## config.mk

```make
export PLATFORM = ihp-sg13g2
export DESIGN_NAME = fetch_queue
export DESIGN_NICKNAME = d
export VERILOG_FILES = /design/src/rtl/fetch_pkg.sv /design/src/rtl/fq_compact.sv /design/src/rtl/fetch_queue.sv
export SDC_FILE = /design/constraint.sdc
export NUM_CORES = 2
export LEC_CHECK = 0
export BUFFER_PORTS_ARGS = -buffer_cell sg13g2_buf_4
export CAP_MARGIN = 5
export CORE_ASPECT_RATIO = 1.75
export CORE_MARGIN = 22
export CORE_UTILIZATION = 60
export CTS_BUF_LIST = sg13g2_buf_4
export CTS_CLUSTER_SIZE = 6
export DETAILED_ROUTE_END_ITERATION = 16
export GPL_TIMING_DRIVEN = 0
export PLACE_DENSITY = 0.81
export SYNTH_ARGS = -nofsm -noshare
export SYNTH_HDL_FRONTEND = slang
export SYNTH_HIERARCHICAL = 1
export SYNTH_SLANG_ARGS = --single-unit
```

## constraint.sdc

```tcl
create_clock -name clk -period 4.3 [get_ports clk]
set_input_delay 0.43 -clock clk [delete_from_list [all_inputs] [get_ports clk]]
set_output_delay 0.43 -clock clk [all_outputs]
set_load 0.005 [all_outputs]
```

## src/rtl/fetch_pkg.sv

```systemverilog
// Shared fetch-side types and defaults for the instruction fetch queue.
package fetch_pkg;

    localparam int FQ_DEPTH       = 8;
    localparam int FQ_FETCH_WIDTH = 2;

    typedef logic [31:0] fetch_data_t;

    typedef struct packed {
        logic [63:0] pc;
        fetch_data_t instr;
        logic        pred_taken;
        logic [63:0] pred_target;
    } fetch_entry_t;

endpackage

```

## src/rtl/fq_compact.sv

```systemverilog
// Turns a sparse per-lane valid mask into dense write offsets and a lane count.
module fq_compact #(
    parameter int FETCH_WIDTH = 2,
    parameter int OFF_W       = $clog2(FETCH_WIDTH + 1)
) (
    input  logic [FETCH_WIDTH-1:0]            laneValid,
    output logic [FETCH_WIDTH-1:0][OFF_W-1:0] laneOffset,
    output logic [OFF_W-1:0]                  nEnq
);

    logic [OFF_W-1:0] runSum;

    // Each lane's slot is the number of valid lanes below it.
    always_comb begin
        runSum     = '0;
        laneOffset = '0;
        for (int i = 0; i < FETCH_WIDTH; i++) begin
            laneOffset[i] = runSum;
            runSum        = runSum + OFF_W'(laneValid[i]);
        end
        nEnq = runSum;
    end

endmodule

```

## src/rtl/fetch_queue.sv

```systemverilog
// Circular fetch-to-decode instruction queue with sparse-lane compaction.
// Define FETCH_QUEUE_PERF_EN to add the full/empty cycle performance counters.
module fetch_queue
    import fetch_pkg::*;
#(
    parameter int FETCH_WIDTH = FQ_FETCH_WIDTH,
    parameter int DEPTH       = FQ_DEPTH
) (
    input  logic                          clk,
    input  logic                          resetn,
    input  logic                          flush,
    input  logic [FETCH_WIDTH-1:0]        enq_valid,
    input  fetch_entry_t [FETCH_WIDTH-1:0] enq_entry,
    output logic                          enq_ready,
    output logic [FETCH_WIDTH-1:0]        deq_valid,
    output fetch_entry_t [FETCH_WIDTH-1:0] deq_entry,
    input  logic                          deq_ready,
    output logic [$clog2(DEPTH):0]        count
`ifdef FETCH_QUEUE_PERF_EN
    ,
    output logic [31:0]                   perf_full_cycles,
    output logic [31:0]                   perf_empty_cycles
`endif
);

    localparam int AW = $clog2(DEPTH);
    localparam int CW = AW + 1;
    localparam int OW = $clog2(FETCH_WIDTH + 1);

    logic [AW-1:0]                 head, tail;
    fetch_entry_t                  storage [DEPTH];
    logic [FETCH_WIDTH-1:0][OW-1:0] laneOffset;
    logic [OW-1:0]                 nEnq;
    logic                          enqFire, deqFire;
    logic [CW-1:0]                 nDeq, enqAmt, deqAmt;

    fq_compact #(.FETCH_WIDTH(FETCH_WIDTH), .OFF_W(OW)) uCompact (
        .laneValid (enq_valid),
        .laneOffset(laneOffset),
        .nEnq      (nEnq)
    );

    // Readiness looks only at registered occupancy so fetch sees no comb path.
    assign enq_ready = (CW'(DEPTH) - count) >= CW'(FETCH_WIDTH);
    assign enqFire   = enq_ready && (|enq_valid) && !flush;
    assign deqFire   = deq_ready && (count != '0) && !flush;
    assign nDeq      = (count < CW'(FETCH_WIDTH)) ? count : CW'(FETCH_WIDTH);
    assign enqAmt    = enqFire ? CW'(nEnq) : '0;
    assign deqAmt    = deqFire ? nDeq : '0;

    always_ff @(posedge clk) begin
        if (!resetn) begin
            head  <= '0;
            tail  <= '0;
            count <= '0;
        end else if (flush) begin
            head  <= '0;
            tail  <= '0;
            count <= '0;
        end else begin
            head  <= head + AW'(deqAmt);
            tail  <= tail + AW'(enqAmt);
            count <= count + enqAmt - deqAmt;
        end
    end

    // Storage is deliberately left unreset; pointers and count define what is live.
    always_ff @(posedge clk) begin
        for (int i = 0; i < FETCH_WIDTH; i++) begin
            if (enqFire && enq_valid[i])
                storage[tail + AW'(laneOffset[i])] <= enq_entry[i];
        end
    end

    always_comb begin
        deq_valid = '0;
        deq_entry = '0;
        for (int i = 0; i < FETCH_WIDTH; i++) begin
            deq_valid[i] = (count > CW'(i)) && !flush;
            deq_entry[i] = storage[head + AW'(i)];
        end
    end

`ifdef FETCH_QUEUE_PERF_EN
    always_ff @(posedge clk) begin
        if (!resetn) begin
            perf_full_cycles  <= '0;
            perf_empty_cycles <= '0;
        end else begin
            if ((|enq_valid) && !enq_ready)
                perf_full_cycles <= perf_full_cycles + 32'd1;
            if ((count == '0) && !flush)
                perf_empty_cycles <= perf_empty_cycles + 32'd1;
        end
    end
`endif

endmodule
```

-- After elaboration in Yosys (flattened, before gate mapping)
Memories as Yosys holds them, arrays and structs flattened. A register that Yosys moved wholly into a read port is not among the register bits.
Index checks and enable logic that the tools add are counted.
- multiplexer cells: 8
- reductions and logical operators: 12
- bitwise gates (word level): 1
- $lt $le $gt $ge: 4
- add/subtract/negate cells: 8
- operators by type and width (kind ; count):
    4-bit by 1-bit greater-than comparator with 1-bit output, second input constant ; 2
    1-bit logical AND ; 8
    4-bit 2-to-1 mux ; 2
    4-bit by 2-bit adder with 4-bit output ; 1
    4-bit by 2-bit greater-or-equal comparator with 1-bit output, second input constant ; 1
    4-bit by 2-bit < comparator with 1-bit output, second input constant ; 1
    1-bit 2-to-1 mux ; 4
    4-bit nonzero test ; 1
    2-bit OR reduction ; 2
    4-bit subtractor ; 1
    4-bit subtractor, first input constant ; 1
    3-bit by 1-bit adder with 3-bit output ; 1
    3-bit by 1-bit adder with 3-bit output, second input constant ; 1
    3-bit by 2-bit adder with 3-bit output ; 1
    3-bit adder ; 1
    3-bit 2-to-1 mux ; 1
    1-bit by 1-bit adder with 2-bit output ; 1
    2-bit 2-to-1 mux ; 1
    1-bit logical NOT ; 1
    1-bit inverter ; 1
- flip-flop bits (word level): 10
- bits of input ports: 328
- memory bits (writable): 1288
- memories kept: 1
- memories (name ; words ; width ; rd ports ; clocked after memory_dff ; write ports ; RTL line ; source):
    storage ; 8 ; 161 ; 2 ; 1 ; 2 ; fetch_queue.sv:31 ; fetch_entry_t storage [DEPTH];

-- Longest topological paths before layout
- word-level depth: 7
- mapped depth: 15
- gate-level depth less buffers: 7

-- Modules after synthesis
Netlist, hierarchy kept.
- modules (own cells, without submodules) (module ; cells each ; area each (um2) ; times used):
    fetch_queue ; 7409 ; 151453.4 ; 1
    fq_compact ; 7 ; 59.9 ; 1

-- Least setup slack after synthesis
OpenSTA, ideal clock, no wires.
- path type: in2reg
- start point: in flush
- end point: mem storage[2][57] (netlist name)
- arrival time: 1.527 ns
- stages: 11
- data required time: 4.178 ns
- setup time: 0.122 ns
- path slack: 2.651 ns
- path buffers: 6
- cells stage by stage: buf_2 a221oi_1 buf_2 and2_1 buf_8 nor2b_2 buf_8 buf_16 buf_8 mux2_1 mux2_1
- RTL lines (element ; RTL line ; source):
    start: declaration ; fetch_queue.sv:11 ; input logic flush,
    end: declaration ; fetch_queue.sv:31 ;

==> results.yml <==
timing:
  setup_viol: 0
  fmax_ghz: 0.268
  hold_viol: 0
  fin_tns_setup_ns: 0
  slew_viol_final: 0
  fin_crit_ns: 3.73
  drv_fanout: 1
  rsz0062_at_grt: "false"
  clock_skew_ns: 0.0572
  slew_headroom: 0.708
  tightest_slew_ns: 0.733
  period_share: 0.867
clock_tree:
  cts_tree: "built"
  ctsResizeCount: 0
  cts.clk_slew.worst_paths_ns: 0.05
  cts_buffer_depth: 4
  clk_latency_ns: 0.74
  clock-sinks: 1298
  htreeDepth: 5
  postCtsSetupRepairBufs: 0
  cts_root_buf: "buf_4"
  cts_buffers: 270
  hold_buffers: 341
routing:
  dr.first_iter.drc_count: 8601
  wl_per_cell_um: 47.3
  via_count: 76300
  routed_wl_um: 486000
  drc_errors: 0
  via_per_inst: 7.42
  firstDrtPassIters: 5
  postRouteAntennaNets: 0
critical_path:
  critPathBufInv: 9
  worstSetupPathType: "flop to output pin"
  cp.arrival_ns: 3.30
  path_common_cell: "buf_1"
  critPathCaptureType: "output pin"
  cp_slowest_cell: "buf_1"
  cp_data_required_time_ns: 3.87
  r2r_cells: 16
  critPathMaxFanout: 8
  crit_chain: "buf_2 > inv_1 > buf_2 > buf_1 > xnor2_1 > buf_1 > buf_1 > buf_2 > buf_1 > mux4_1 > buf_4"
  rrSetupSlack_ns: 1.16
  reg2reg_to: "storage[7][131]"
  worstReg2RegStart: "count[2]"
  cpPeakStageDelay_ns: 0.56
  startpoint_type: "flop"
  critPathTopFamily: "buffers and inverters"
synth:
  yosys_warnings: 4
  ys_seq_area_frac: 0.420
  synth_flop_cell: "dfrbpq_1"
  post-synth-top-count-cell: "mux2_1"
  yosys.area.top_type: "dfrbpq_1"
  postSynthAreaPerCell_um2: 20.4
  ys_seq_elements: 1298
  yosysUniqueCellTypes: 36
  synth_area_mm2: 0.152
  postSynthCellCount: 7416
  synthDominantCellAreaShare: 0.420
  ys_top_cells_by_count: "mux2_1, dfrbpq_1, a22oi_1, nand2_1, a21oi_1"
  synth_area_leaders: "dfrbpq_1, mux2_1, mux4_1"
global_route:
  grt_max_degree: 17
  grtUsageTotal: 0.202
  grt_pass1_vias: 71100
  grt_pass1_wl_um: 665000
  grt_antenna_before_repair: 4
  grt-ovfl-total: 0
min_path:
  holdPathStages: 6
  min_to: "tail[1]"
  worstHoldStart: "enq_valid[1]"
  hp-class: "input pin to flop"
pwr:
  ir_drop_mv: 9.92
  power.density_mw_per_mm2: 186
  p_leak_nw: 5890
finish:
  area_delta_synth_final_pct: 18.6
  antenna_cells: 0
  drive_gt1_frac: 0.128
  utilization: 0.716
  nets: 10600
  fin_area_mm2: 0.180
placement:
  place.gp.congestion: 0.561
  placed_area_mm2: 0.170
  io_buffers: 332
  hpwlAfterDp_um: 390000
outcome:
  outcome: "complete, but fails checks"
  violations: "max-fanout violations"
flow_run:
  cap_viol_max_count: 0
floorplan:
  tap_cells: 0
  rows: 175
  io_pins: 657
  fp.dieH_um: 709
  core_mm2: 0.251
  die_area_mm2: 0.300
  initial_utilization: 0.603
  die_w_um: 424
## stage by stage
stage               power [mW]  setup slack [ns]  std cells  hold slack, ns
global route              34.2             0.293      10300          0.0156
floorplan                 24.9              2.65       8715           0.269
CTS                       33.0             0.487      10300        0.000536
global placement          27.1              1.82       9047           0.279
detailed placement        27.6              1.34       9640           0.284
finish                    33.4             0.573      10300           0.153
## where the power goes
group	total, mW	switching, mW	internal [mW]
combinational	7.15	3.01	4.14
sequential	20.7	1.16	19.5
clock	5.52	3.16	2.35
## layout make-up
type / count / area, um2
Inverter: 171 / 931
Tie cell: 1301 / 9440
Clock inverter: 25 / 142
Fill cell: 10800 / 71400
Sequential cell: 1298 / 63600
Buffer: 1059 / 15600
Clock buffer: 273 / 3960
Multi-Input combinational cell: 4886 / 71400
Timing Repair Buffer: 1268 / 14700
## sequential cells by signal, indices dropped and copies added (netlist names)
register	flops
head	3
storage	1288
count	4
tail	3
## worst max-delay path by stage
stage	start	end	slack [ns]	cells past startpoint
after floorplan	flush	storage[2][57]	2.65	11
final	head[2]	deq_entry[259]	0.57	11
after CTS	head[2]	deq_entry[239]	0.49	11
after global routing	head[2]	deq_entry[239]	0.29	11
after detailed placement	head[2]	deq_entry[239]	1.34	11
after global placement	head[2]	deq_entry[85]	1.82	5
## cell families (layout without fill, tap and decap cells)
group                     after synthesis  count (layout)  synth area share
muxes                                2204            2204             0.306
AOI/OAI and AO/OA                    1707            1707             0.116
DFF                                  1298            1298             0.420
buffers and inverters                1230            2796             0.109
and+or+nand+nor                       959             959            0.0477
xor gates and xnor gates               16              16           0.00153
other                                   2            1301         0.0000958
## cells in the final DEF (no fill, tap or decap), drive strengths merged
cell type and count:
nand4 5, xnor2 7, tielo 3, nand2b 5
buf 2257, and3 2, mux4 322, xor2 9
nand2 812, or2 5, nor2b 25, a21oi 842
dlygate4sd3 343, nand3 13, a22oi 816, dfrbpq 1298
and2 46, o21ai 38, mux2 1882, inv 196
nand3b 3, or4 2, a221oi 6, a21o 5
tiehi 1298, nor2 37, nor3 4
## per-layer routing
layer   up-vias  track usage  wire [um]
Metal5        -      0.00117       1960
Metal2    36700        0.513     227000
Metal3     6584        0.262     178000
Metal4      217       0.0626      78600
Metal1    32800            -          -
## worst register-to-register path, delay by kind of cell (launching register included)
kind                   cells  stage delay, ns
AND/OR/NAND/NOR            3            0.38
flip-flops                 1            0.25
AO/OA/AOI/OAI              2            0.38
buffers and inverters     11            1.97
No activity file was read; power rests on OpenSTA's default activity.
